==> src/rtl/dffsr_test_sequencer.sv <==
// dffsr_test_sequencer
//   Self-test controller for a D flip-flop with async set/reset. Walks an
//   8-bit LFSR vector stream into the cell (slow clock, data, set, reset),
//   samples q/notq once per vector and compares against a reference model.
//
// Ports
//   clk, reset        system clock, synchronous active-high reset
//   start             single-cycle run request (honoured only when idle)
//   dut_clk/data/set/reset  stimulus to the cell under test
//   dut_q, dut_notq   cell outputs, sampled only in CHECK
//   busy              run in progress (CLEAR through the last CHECK)
//   done              run complete, sticky until next start or reset
//   pass              done and no mismatches
//   err_count         mismatch count, saturates at 255
//   vec_index         index of the vector currently applied
//   first_fail        (vec_index + 1) of the first mismatch, 0 if none
//
// Build option
//   DFFSR_SEQ_FIRST_FAIL_EN  builds the first_fail capture register;
//                            without it first_fail is tied to 0.
module dffsr_test_sequencer #(
  parameter int         NUM_VECTORS   = 64,
  parameter logic [7:0] LFSR_SEED     = 8'hA5,
  parameter int         SETTLE_CYCLES = 1
) (
  input  logic       clk,
  input  logic       reset,
  input  logic       start,
  output logic       dut_clk,
  output logic       dut_data,
  output logic       dut_set,
  output logic       dut_reset,
  input  logic       dut_q,
  input  logic       dut_notq,
  output logic       busy,
  output logic       done,
  output logic       pass,
  output logic [7:0] err_count,
  output logic [9:0] vec_index,
  output logic [9:0] first_fail
);

  // An all-zero LFSR would lock up, so a zero seed is replaced.
  localparam logic [7:0] SEED        = (LFSR_SEED == 8'h00) ? 8'h01 : LFSR_SEED;
  localparam logic [9:0] LAST        = 10'(NUM_VECTORS - 1);
  localparam logic [3:0] SETTLE_LAST = 4'(SETTLE_CYCLES - 1);

  typedef enum logic [2:0] {
    S_IDLE, S_CLEAR, S_DRIVE, S_RISE, S_SETTLE, S_CHECK, S_DONE
  } state_t;

  state_t     state, next_state;
  logic [3:0] cnt;
  logic [7:0] lfsr;
  logic       exp_q;

  // Vector decode; reset has priority so set and reset are never both high.
  logic v_reset, v_set, v_data, mismatch;
  assign v_reset  = lfsr[3] & lfsr[4];
  assign v_set    = lfsr[1] & lfsr[2] & ~v_reset;
  assign v_data   = lfsr[0];
  assign mismatch = (dut_q != exp_q) || (dut_notq != ~exp_q);

  // State register
  always_ff @(posedge clk) begin
    if (reset) state <= S_IDLE;
    else       state <= next_state;
  end

  // Next-state logic
  always_comb begin
    next_state = state;
    case (state)
      S_IDLE:   if (start) next_state = S_CLEAR;
      S_CLEAR:  if (cnt == 4'd1) next_state = S_DRIVE;
      S_DRIVE:  next_state = S_RISE;
      S_RISE:   next_state = S_SETTLE;
      S_SETTLE: if (cnt == SETTLE_LAST) next_state = S_CHECK;
      S_CHECK:  next_state = (vec_index == LAST) ? S_DONE : S_DRIVE;
      S_DONE:   next_state = S_IDLE;
      default:  next_state = S_IDLE;
    endcase
  end

  // Outputs to the cell; the vector is held from DRIVE through CHECK since
  // the LFSR only advances on the CHECK edge.
  always_comb begin
    busy      = 1'b0;
    dut_clk   = 1'b0;
    dut_data  = 1'b0;
    dut_set   = 1'b0;
    dut_reset = 1'b0;
    case (state)
      S_CLEAR: begin
        busy      = 1'b1;
        dut_reset = 1'b1;
      end
      S_DRIVE, S_RISE, S_SETTLE, S_CHECK: begin
        busy      = 1'b1;
        dut_clk   = (state == S_RISE) || (state == S_SETTLE);
        dut_data  = v_data;
        dut_set   = v_set;
        dut_reset = v_reset;
      end
      default: ;
    endcase
  end

  assign pass = done && (err_count == 8'd0);

  // Dwell counter for CLEAR and SETTLE; zeroed on every state change.
  always_ff @(posedge clk) begin
    if (reset)                    cnt <= 4'd0;
    else if (next_state != state) cnt <= 4'd0;
    else if (state == S_CLEAR || state == S_SETTLE) cnt <= cnt + 4'd1;
  end

  // Datapath: LFSR, reference model, counters, sticky done.
  always_ff @(posedge clk) begin
    if (reset) begin
      lfsr      <= SEED;
      exp_q     <= 1'b0;
      err_count <= 8'd0;
      vec_index <= 10'd0;
      done      <= 1'b0;
    end else begin
      case (state)
        S_IDLE: if (start) begin
          lfsr      <= SEED;
          err_count <= 8'd0;
          vec_index <= 10'd0;
          done      <= 1'b0;
        end
        S_CLEAR: exp_q <= 1'b0;
        // Async controls take effect while dut_clk is still low.
        S_DRIVE: begin
          if (v_reset)    exp_q <= 1'b0;
          else if (v_set) exp_q <= 1'b1;
        end
        S_RISE: if (!v_reset && !v_set) exp_q <= v_data;
        S_CHECK: begin
          if (mismatch && err_count != 8'hFF) err_count <= err_count + 8'd1;
          // Fibonacci taps 8,6,5,4
          lfsr <= {lfsr[6:0], lfsr[7] ^ lfsr[5] ^ lfsr[4] ^ lfsr[3]};
          if (vec_index == LAST) done <= 1'b1;
          else                   vec_index <= vec_index + 10'd1;
        end
        default: ;
      endcase
    end
  end

`ifdef DFFSR_SEQ_FIRST_FAIL_EN
  logic [9:0] ff_q;
  always_ff @(posedge clk) begin
    if (reset)                               ff_q <= 10'd0;
    else if (state == S_IDLE && start)       ff_q <= 10'd0;
    else if (state == S_CHECK && mismatch && ff_q == 10'd0)
      ff_q <= vec_index + 10'd1;
  end
  assign first_fail = ff_q;
`else
  assign first_fail = 10'd0;
`endif

endmodule

==> config.mk <==
export PLATFORM = ihp-sg13g2
export DESIGN_NAME = dffsr_test_sequencer
export DESIGN_NICKNAME = d
export VERILOG_FILES = /design/src/rtl/dffsr_test_sequencer.sv
export SDC_FILE = /design/constraint.sdc
export NUM_CORES = 1
export LEC_CHECK = 0
export BUFFER_PORTS_ARGS = -buffer_cell sg13g2_buf_2
export CELL_PAD_IN_SITES_DETAIL_PLACEMENT = 0
export CELL_PAD_IN_SITES_GLOBAL_PLACEMENT = 1
export CORE_MARGIN = 20
export CORE_UTILIZATION = 40
export DETAILED_ROUTE_END_ITERATION = 8
export HOLD_SLACK_MARGIN = 0.03
export PLACE_DENSITY_LB_ADDON = 0.1
export SLEW_MARGIN = 20
export SYNTH_ARGS = -nofsm -noshare
export SYNTH_HDL_FRONTEND = slang
export SYNTH_SLANG_ARGS = --single-unit
==> constraint.sdc <==
create_clock -name clk -period 1.2 [get_ports clk]
set_clock_uncertainty 0.1 [all_clocks]
set_input_delay 0.24 -clock clk [delete_from_list [all_inputs] [get_ports clk]]
set_output_delay 0.24 -clock clk [all_outputs]
set_load 0.05 [all_outputs]
==> run_results.csv, run 1 <==
group,metric,value,unit
worst_setup_path,slowest_stage,"dfrbpq_2",
worst_setup_path,cpPeakStageDelay,0.20,ns
synthesis,ys_types,30,
finish,fin_nets,382,
floorplanning,num_rows,24,
grt,antenna_found_initial,0,
worst_setup_path,cp.depth,6,
finish,layout_commonest_cell,"buf_1",
finish,syn2layout_area_growth,40.3,%
sta,hold_ws,0.210,ns
status,failed_checks,"setup timing",
synthesis,synth_area,0.00368,mm²
floorplanning,fp.dieW,136,µm
floorplanning,start_util,0.424,
grt,grt_overflow,0,
finish,final-seq-area,0.00175,mm²
clock_network,holdBufCountCts,0,
grt,grt_pass1_vias,2039,
hold_path,hold_path.class,"reg2reg",
sta,period_needed,1.28,ns
clock_network,cts_buffers,9,
worst_setup_path,rrSetupSlack,-0.02,ns
worst_setup_path,cp_data_required_time,0.86,ns
floorplanning,tap_cells,0,
clock_network,cts.path.max_buffers,2,
worst_setup_path,r2r-end,"vec_index[2]$_SDFFE_PP0P_",
hold_path,hold_path_end,"lfsr[6]$_SDFFE_PP0P_",
finish,multi_input_area,0.00185,mm²
sta,drv_fanout,0,
worst_setup_path,path_cells,"buf_8 > nor2_2 > nand2b_2 > nand2b_1 > o21ai_1 > buf_4",
power_and_ir_drop,p_int,2.04,mW
power_and_ir_drop,switchingPower,504,µW
worst_setup_path,crit_fanout,4,
floorplanning,coreArea,0.00867,mm²
floorplanning,ios,40,
power_and_ir_drop,p_per_area,493,mW/mm²
synthesis,synth_top_area_cell,"dfrbpq_1",
worst_setup_path,critPathKind,"reg2out",
routing,wl,7740,µm
worst_setup_path,crit_buf_inv,2,
power_and_ir_drop,p_leak,244,nW
routing,dr.pass1.iters,4,
sta,slew_viol_final,0,
sta,worstMarginPinSlew,0.195,ns
routing,dr_total_vias,1953,
finish,drive_above_1_share,0.259,
power_and_ir_drop,p_seq_frac,0.632,
sta,max_clock_freq,781,MHz
finish,nFillCells,494,
placed_design,place_congestion,0.473,
grt,grt_max_degree,9,
worst_setup_path,crit_family,"simple AND/OR/NAND/NOR gates",
clock_network,numClockSinks,35,
sta,slew_headroom,0.922,
hold_path,hp-start,"lfsr[6]$_SDFFE_PP0P_",
clock_network,h-tree-depth,3,
status,outcome,"finished with violations",
floorplanning,die_h,136,µm
placed_design,port_buffers,29,
worst_setup_path,critPathArrivalTime,0.94,ns
routing,antenna_left,0,
sta,period_share,1.07,
clock_network,insertion_delay,0.22,ns
sta,setup_viol,7,
synthesis,yosys_warnings,1,
synthesis,ys_ff_latch,35,
routing,post_drt_via_cell_ratio,5.11,
synthesis,ys_seq_area_frac,0.466,
worst_setup_path,end_kind,"primary output",
clock_network,root_buffer,"buf_4",
routing,drt_iter0_drc,79,
placed_design,dp_hpwl,5710,µm
finish,antenna_cells,0,
power_and_ir_drop,p_sw_frac,0.198,
clock_network,cts_tree,"done",
floorplanning,die-area,0.0185,mm²
power_and_ir_drop,total_power,2.54,mW
sta,setup_slack,-0.0799,ns
synthesis,synth_area_leaders,"dfrbpq_1, nor2_1, nand3_1, xor2_1, nand4_1",
sta,rsz0062_at_grt,"yes",
worst_setup_path,rr_worst_depth,8,
power_and_ir_drop,p_comb_frac,0.137,
synthesis,syn_inst,243,
worst_setup_path,crit-reg2reg-launch,"state[1]$_SDFF_PP0_",
synthesis,avgSynthCellArea,15.1,µm²
sta,tns,-0.308,ns
power_and_ir_drop,pwr-share-clk,0.231,
routing,wl_per_cell,20.3,µm
power_and_ir_drop,ir_worst_vdd,7800,µV
grt,grt_first_pass_wirelength,11900,µm
hold_path,hold_path_depth,2,
run,drv_cap,0,
clock_network,clkTransAtPathRegs,0.04,ns
worst_setup_path,critPathLaunchType,"register",
sta,timing.final.hold_violations,0,
routing,route.detailed.drc,0,
finish,layout_common_cells,"buf_1, tiehi, nor2_1, buf_2, dfrbpq_1",
synthesis,synth_top_area_share,0.466,
grt,track_usage,0.0579,
how the worst max path moves through the flow:
stage          slack, ns                         to                       from
3_5_place_dp       -0.02  vec_index[1]$_SDFFE_PP0P_        state[1]$_SDFF_PP0_
2_1_floorplan       0.01  vec_index[1]$_SDFFE_PP0P_  vec_index[8]$_SDFFE_PP0P_
4_1_cts             -0.1                  dut_reset        state[2]$_SDFF_PP0_
5_1_grt            -0.17                  dut_reset        state[2]$_SDFF_PP0_
3_3_place_gp       0.002  vec_index[1]$_SDFFE_PP0P_        state[1]$_SDFF_PP0_
6_report           -0.08                  dut_reset        state[2]$_SDFF_PP0_
power by group through the flow:
stage | combinational [mW] | clock, mW | sequential (mW)
floorplan | 0.201 | 0 | 1.62
global placement | 0.280 | 0 | 1.62
detailed placement | 0.280 | 0 | 1.62
CTS | 0.315 | 0.614 | 1.60
global route | 0.380 | 0.664 | 1.60
finish | 0.349 | 0.587 | 1.61
registers in the layout (all words and copies together), names as in the netlist:
signal,count
lfsr,8
exp_q,1
cnt,4
state,3
vec_index,10
err_count,8
done,1
cells by family after synthesis:
group                     after synthesis  synth area share
buffers and inverters                  28            0.0553
xor gates and xnor gates               16            0.0632
muxes                                   3            0.0148
other                                   2           0.00395
DFF                                    35             0.466
and+or+nand+nor                       123             0.297
AOI/OAI and AO/OA                      36            0.0992
synthesized netlist by cell type:
master / n
and4_1: 2
or2_1: 4
buf_2: 4
a22oi_1: 5
a21oi_1: 13
nand4_1: 12
nor3_1: 10
or3_1: 2
and3_1: 2
xor2_1: 10
buf_1: 15
dfrbpq_1: 35
tiehi: 1
a21o_1: 2
o21ai_1: 12
mux2_1: 3
and2_1: 7
buf_4: 1
nand2b_1: 8
a221oi_1: 4
nor2b_1: 2
nor4_1: 2
tielo: 1
nor2_1: 38
or4_1: 2
xnor2_1: 6
inv_1: 8
nand2_1: 13
nand3_1: 17
nand3b_1: 2
layer usage:
| layer | wire, µm | global-route usage | part of all wire | vias to the layer above |
|---|---|---|---|---|
| Metal2 | 4310 | 0.147 | 0.56 | 846 |
| Metal5 | 0 | 0 | 0 | - |
| Metal3 | 3330 | 0.0917 | 0.43 | 19 |
| Metal1 | - | - | - | 1088 |
| Metal4 | 104 | 0 | 0.013 | 0 |
timing repair:
item | 4_1_cts | 5_1_grt
setup buffers | 12 | 13
resized for setup | 26 | 29
pin swaps | 7 | 18
setup endpoints to repair | 12 | 35
per-stage QoR:
stage	utilization	std cells	cell area, µm²	worst slack (ns)
4_1_cts	0.565	369	4890	-0.0955
2_1_floorplan	-	286	4020	0.0100
3_5_place_dp	0.518	342	4490	-0.0169
5_1_grt	0.595	382	5160	-0.166
6_report	0.595	382	5160	-0.0799
3_3_place_gp	0.518	342	4490	0.00249
layout make-up:
| class | count | area share |
|---|---|---|
| Inverter | 8 | 0.00915 |
| Tie cell | 45 | 0.0633 |
| Sequential cell | 35 | 0.338 |
| Clock buffer | 11 | 0.0281 |
| Clock inverter | 5 | 0.00528 |
| Timing Repair Buffer | 100 | 0.197 |
| Multi-Input combinational cell | 178 | 0.358 |
worst reg2reg max path, delay by kind of cell, from the launching register on:
family,cells,stage delay (ns)
AOI/OAI and AO/OA,1,0.10
buffers and inverters,3,0.29
DFF,1,0.19
and+or+nand+nor,3,0.28
xor gates and xnor gates,1,0.13
No activity file was read; power rests on OpenSTA's default activity.
==> run 2: changes to the inputs <==
--- a/config.mk
+++ b/config.mk
@@ -13,6 +13,7 @@
 export DETAILED_ROUTE_END_ITERATION = 8
 export HOLD_SLACK_MARGIN = 0.03
 export PLACE_DENSITY_LB_ADDON = 0.1
+export RECOVER_POWER = 50
 export SLEW_MARGIN = 20
 export SYNTH_ARGS = -nofsm -noshare
 export SYNTH_HDL_FRONTEND = slang
==> run_results.csv, run 2 (synthesis gave the netlist of run 1 again) <==
group,metric,value,unit
worst_setup_path,rr_worst_depth,8,
sta,rsz0062_at_grt,"yes",
finish,largest_register,"vec_index",
routing,wl,7690,µm
finish,stdcell_area,0.00513,mm²
worst_setup_path,end_kind,"primary output",
worst_setup_path,r2r-end,"vec_index[2]$_SDFFE_PP0P_",
sta,period_share,1.07,
routing,post_drt_via_cell_ratio,5.07,
routing,dr_total_vias,1938,
finish,antenna_cells,0,
finish,layout_commonest_cell,"buf_1",
finish,layout_common_cells,"buf_1, tiehi, nor2_1, dfrbpq_1, buf_2",
sta,setup_viol,7,
clock_network,clkTransAtPathRegs,0.04,ns
clock_network,cts_tree,"done",
floorplanning,coreArea,0.00867,mm²
worst_setup_path,rrSetupSlack,-0.02,ns
placed_design,dpl_cell_area,0.00449,mm²
sta,setup_slack,-0.0800,ns
grt,grt_pass1_vias,2039,
clock_network,h-tree-depth,3,
worst_setup_path,slowest_stage,"dfrbpq_2",
grt,track_usage,0.0579,
floorplanning,ios,40,
clock_network,cts_buffers,9,
power_and_ir_drop,p_per_area,495,mW/mm²
sta,slew_headroom,0.909,
sta,max_clock_freq,781,MHz
floorplanning,start_util,0.424,
clock_network,cts.path.max_buffers,2,
worst_setup_path,crit_fanout,4,
floorplanning,fp.dieW,136,µm
placed_design,dp_hpwl,5710,µm
grt,antenna_found_initial,0,
sta,timing.final.hold_violations,0,
finish,fin_nets,382,
worst_setup_path,critPathKind,"reg2out",
worst_setup_path,cpPeakStageDelay,0.20,ns
routing,wl_metal4,112,µm
routing,drt_iter0_drc,77,
routing,antenna_left,0,
hold_path,hold_path_end,"done$_SDFFE_PP0P_",
worst_setup_path,crit-reg2reg-launch,"state[1]$_SDFF_PP0_",
grt,grt_max_degree,9,
sta,drv_fanout,0,
clock_network,holdBufCountCts,0,
finish,largest_registers,"vec_index (10), err_count (8), lfsr (8)",
routing,metal3WireLength,3310,µm
routing,route.detailed.drc,0,
floorplanning,num_rows,24,
floorplanning,tap_cells,0,
finish,syn2layout_area_growth,39.6,%
sta,tns,-0.303,ns
worst_setup_path,critPathLaunchType,"register",
worst_setup_path,path_cells,"buf_8 > nor2_2 > nand2b_2 > nand2b_1 > o21ai_1 > buf_4",
sta,worstMarginPinSlew,0.227,ns
worst_setup_path,cp_data_required_time,0.86,ns
finish,largest_reg_flops,10,
routing,wirelength_metal2,4270,µm
routing,dr.pass1.iters,4,
finish,drive_above_1_share,0.220,
worst_setup_path,crit_family,"simple AND/OR/NAND/NOR gates",
run,drv_cap,0,
placed_design,place_congestion,0.473,
hold_path,hold_path_depth,2,
clock_network,numClockSinks,35,
sta,slew_viol_final,0,
placed_design,port_buffers,29,
sta,period_needed,1.28,ns
worst_setup_path,critPathArrivalTime,0.94,ns
power_and_ir_drop,ir_worst_vdd,7800,µV
status,outcome,"finished with violations",
status,failed_checks,"setup timing",
floorplanning,die-area,0.0185,mm²
routing,wl_per_cell,20.1,µm
power_and_ir_drop,p_leak,244,nW
grt,grt_overflow,0,
floorplanning,die_h,136,µm
worst_setup_path,crit_buf_inv,2,
grt,grt_first_pass_wirelength,11900,µm
clock_network,insertion_delay,0.22,ns
hold_path,hold_path.class,"reg2reg",
clock_network,root_buffer,"buf_4",
hold_path,hp-start,"done$_SDFFE_PP0P_",
[run 2: cell types whose count changed in the layout (fill, tap and decap cells not counted)]
cell / delta
buf_2: -15
buf_1: +15
[run 2: repair_timing]
item,4_1_cts,5_1_grt
pin swaps,7,18
setup buffers,12,13
endpoints found under the setup margin,12,35
resized for setup,26,29
[run 2: where the power goes]
part	internal [mW]	switching [mW]
sequential	1.59	0.0180
combinational	0.144	0.205
clock	0.306	0.279
total	2.04	0.502
[run 2: worst min-delay path, delay by kind of cell, from the launching register on]
kind | cells | cell delay, ns
buffers and inverters | 1 | 0.04
flip-flops | 1 | 0.19
AO/OA/AOI/OAI | 1 | 0.05
[run 2: layout make-up]
| class | instances | area, µm² |
|---|---|---|
| flip-flops and latches | 35 | 1750 |
| multi-input cells | 178 | 1850 |
| clock buffers | 11 | 145 |
| tie cells | 45 | 327 |
| repair buffers | 100 | 991 |
| inverters | 8 | 47.2 |
| clock inverters | 5 | 27.2 |
| fillers | 499 | 3530 |
[run 2: routing by layer]
layer / track usage / share of wire / up-vias
Metal5: 0 / 0 / -
Metal4: 0 / 0.015 / 0
Metal3: 0.0917 / 0.43 / 21
Metal2: 0.147 / 0.55 / 828
Metal1: - / - / 1089
[run 2: worst max-delay path by stage]
stage / from / endpoint / slack, ns / cells past startpoint
after global placement: state[1]$_SDFF_PP0_ / vec_index[1]$_SDFFE_PP0P_ / 0.002 / 6
after detailed placement: state[1]$_SDFF_PP0_ / vec_index[1]$_SDFFE_PP0P_ / -0.02 / 6
after global routing: state[2]$_SDFF_PP0_ / dut_reset / -0.17 / 6
after floorplan: vec_index[8]$_SDFFE_PP0P_ / vec_index[1]$_SDFFE_PP0P_ / 0.01 / 5
final: state[2]$_SDFF_PP0_ / dut_reset / -0.08 / 6
after CTS: state[2]$_SDFF_PP0_ / dut_reset / -0.1 / 6
[run 2: per-stage QoR]
stage / setup WS [ns] / hold WS, ns / total power, mW / instances / utilization
floorplan: 0.0100 / 0.183 / 1.82 / 286 / -
global placement: 0.00249 / 0.193 / 1.90 / 342 / 0.518
detailed placement: -0.0169 / 0.195 / 1.90 / 342 / 0.518
CTS: -0.0955 / 0.203 / 2.53 / 369 / 0.565
global route: -0.166 / 0.220 / 2.65 / 382 / 0.592
finish: -0.0800 / 0.209 / 2.54 / 382 / 0.592
==> run 3: changes to the inputs <==
--- a/config.mk
+++ b/config.mk
@@ -9,7 +9,7 @@
 export CELL_PAD_IN_SITES_DETAIL_PLACEMENT = 0
 export CELL_PAD_IN_SITES_GLOBAL_PLACEMENT = 1
 export CORE_MARGIN = 20
-export CORE_UTILIZATION = 40
+export CORE_UTILIZATION = 32
 export DETAILED_ROUTE_END_ITERATION = 8
 export HOLD_SLACK_MARGIN = 0.03
 export PLACE_DENSITY_LB_ADDON = 0.1
==> run_results.csv, run 3 (synthesis gave the netlist of run 1 again) <==
group,metric,value,unit
floorplanning,die-area,0.0217,mm²
worst_setup_path,path_cells,"buf_1 > nand3b_1 > buf_4 > or4_1 > buf_2 > a21o_1 > and3_1",
worst_setup_path,cpPeakStageDelay,0.25,ns
worst_setup_path,end_kind,"register",
routing,post_drt_via_cell_ratio,5.19,
sta,slew_viol_final,0,
clock_network,h-tree-depth,3,
floorplanning,ios,40,
worst_setup_path,cp_data_required_time,1.22,ns
clock_network,cts.path.max_buffers,2,
power_and_ir_drop,p_leak,370,nW
finish,drive_above_1_share,0.236,
status,failed_checks,"setup timing",
power_and_ir_drop,total_power,2.60,mW
placed_design,dp_hpwl,5970,µm
hold_path,hold_path_depth,2,
sta,timing.final.hold_violations,0,
clock_network,holdBufCountCts,0,
routing,metal3WireLength,3570,µm
routing,antenna_left,0,
worst_setup_path,crit-reg2reg-launch,"state[1]$_SDFF_PP0_",
routing,wirelength_metal2,4360,µm
sta,rsz0062_at_grt,"yes",
routing,top_layer,"Metal4",
routing,wl,8050,µm
worst_setup_path,critPathKind,"reg2reg",
routing,drt_iter0_drc,134,
floorplanning,fp.dieW,147,µm
grt,grt_max_degree,9,
finish,layout_common_cells,"buf_1, tiehi, nor2_1, buf_2, dfrbpq_1",
floorplanning,coreArea,0.0109,mm²
worst_setup_path,rr_worst_depth,7,
placed_design,place_congestion,0.493,
grt,track_usage,0.0519,
floorplanning,start_util,0.338,
floorplanning,tap_cells,0,
hold_path,hp-start,"reset",
grt,antenna_found_initial,0,
worst_setup_path,crit_fanout,5,
sta,max_clock_freq,765,MHz
routing,dr.pass1.iters,4,
finish,syn2layout_area_growth,41.6,%
finish,antenna_cells,0,
floorplanning,num_rows,27,
sta,slew_headroom,0.901,
routing,route.detailed.drc,0,
finish,largest_register,"vec_index",
finish,fin_nets,387,
worst_setup_path,critPathLaunchType,"register",
placed_design,port_buffers,29,
clock_network,cts_buffers,9,
routing,dr_total_vias,2005,
sta,setup_viol,23,
hold_path,hold_path_end,"state[2]$_SDFF_PP0_",
power_and_ir_drop,ir_worst_vdd,6310,µV
grt,grt_pass1_vias,1993,
grt,grt_first_pass_wirelength,12400,µm
hold_path,hold_path.class,"in2reg",
sta,tns,-1.15,ns
sta,period_needed,1.31,ns
routing,wl_metal4,119,µm
worst_setup_path,r2r-end,"vec_index[0]$_SDFFE_PP0P_",
status,outcome,"finished with violations",
finish,stdcell_area,0.00521,mm²
power_and_ir_drop,p_per_area,499,mW/mm²
worst_setup_path,rrSetupSlack,-0.11,ns
worst_setup_path,critPathArrivalTime,1.33,ns
sta,drv_fanout,0,
finish,largest_reg_flops,10,
floorplanning,die_h,147,µm
sta,period_share,1.09,
clock_network,root_buffer,"buf_4",
clock_network,numClockSinks,35,
clock_network,cts_tree,"done",
grt,grt_overflow,0,
finish,layout_commonest_cell,"buf_1",
placed_design,dpl_cell_area,0.00453,mm²
clock_network,insertion_delay,0.23,ns
finish,nFillCells,703,
clock_network,clkTransAtPathRegs,0.05,ns
sta,setup_slack,-0.107,ns
sta,worstMarginPinSlew,0.248,ns
finish,layout.core_utilization,0.479,
worst_setup_path,slowest_stage,"or4_1",
run,drv_cap,0,
finish,largest_registers,"vec_index (10), err_count (8), lfsr (8)",
routing,wl_per_cell,20.9,µm
run 3: area by class of cell:
class                   count  area (µm²)  share of cell area
multi-input cells         178        1850               0.356
flip-flops and latches     35        1750               0.335
repair buffers            105        1070               0.205
tie cells                  45         327              0.0627
clock buffers              10         138              0.0265
inverters                   8        50.8             0.00976
clock inverters             5        27.2             0.00523
run 3: routing by layer:
layer | vias to the layer above | GRT usage
Metal1 | 1104 | -
Metal5 | - | 0
Metal2 | 868 | 0.124
Metal3 | 33 | 0.0877
Metal4 | 0 | 0
run 3: critical path, delay by kind of cell (launching register included):
| family | cells | cell delay, ns |
|---|---|---|
| flip-flops | 1 | 0.21 |
| AND/OR/NAND/NOR | 3 | 0.47 |
| AO/OA/AOI/OAI | 1 | 0.11 |
| buffers and inverters | 3 | 0.30 |
run 3: report_power, final:
part | total, mW | internal [mW] | switching (mW)
combinational | 0.386 | 0.169 | 0.217
clock | 0.605 | 0.297 | 0.308
sequential | 1.60 | 1.59 | 0.0181
total | 2.60 | 2.05 | 0.543
run 3: timing repair:
action	4_1_cts	5_1_grt
endpoints found under the hold margin	0	0
endpoints found under the setup margin	16	36
pin swaps	22	17
gates resized for setup	34	26
setup buffers	16	11
run 3: how the worst max path moves through the flow:
stage               slack, ns  depth (start not counted)                 startpoint                   endpoint
finish                  -0.11                          7        state[1]$_SDFF_PP0_  vec_index[0]$_SDFFE_PP0P_
global route            -0.19                          6        state[1]$_SDFF_PP0_                  dut_reset
CTS                     -0.11                          6        state[1]$_SDFF_PP0_                  dut_reset
detailed placement      -0.05                          6        state[1]$_SDFF_PP0_  vec_index[0]$_SDFFE_PP0P_
global placement       -0.004                          6        state[1]$_SDFF_PP0_  vec_index[0]$_SDFFE_PP0P_
floorplan                0.01                          5  vec_index[8]$_SDFFE_PP0P_  vec_index[1]$_SDFFE_PP0P_
run 3: metrics by stage:
stage	hold WS (ns)	std cells	setup slack (ns)
finish	0.101	386	-0.107
global route	0.0929	386	-0.194
CTS	0.101	375	-0.115
detailed placement	0.204	345	-0.0484
global placement	0.199	345	-0.00382
floorplan	0.183	286	0.0100
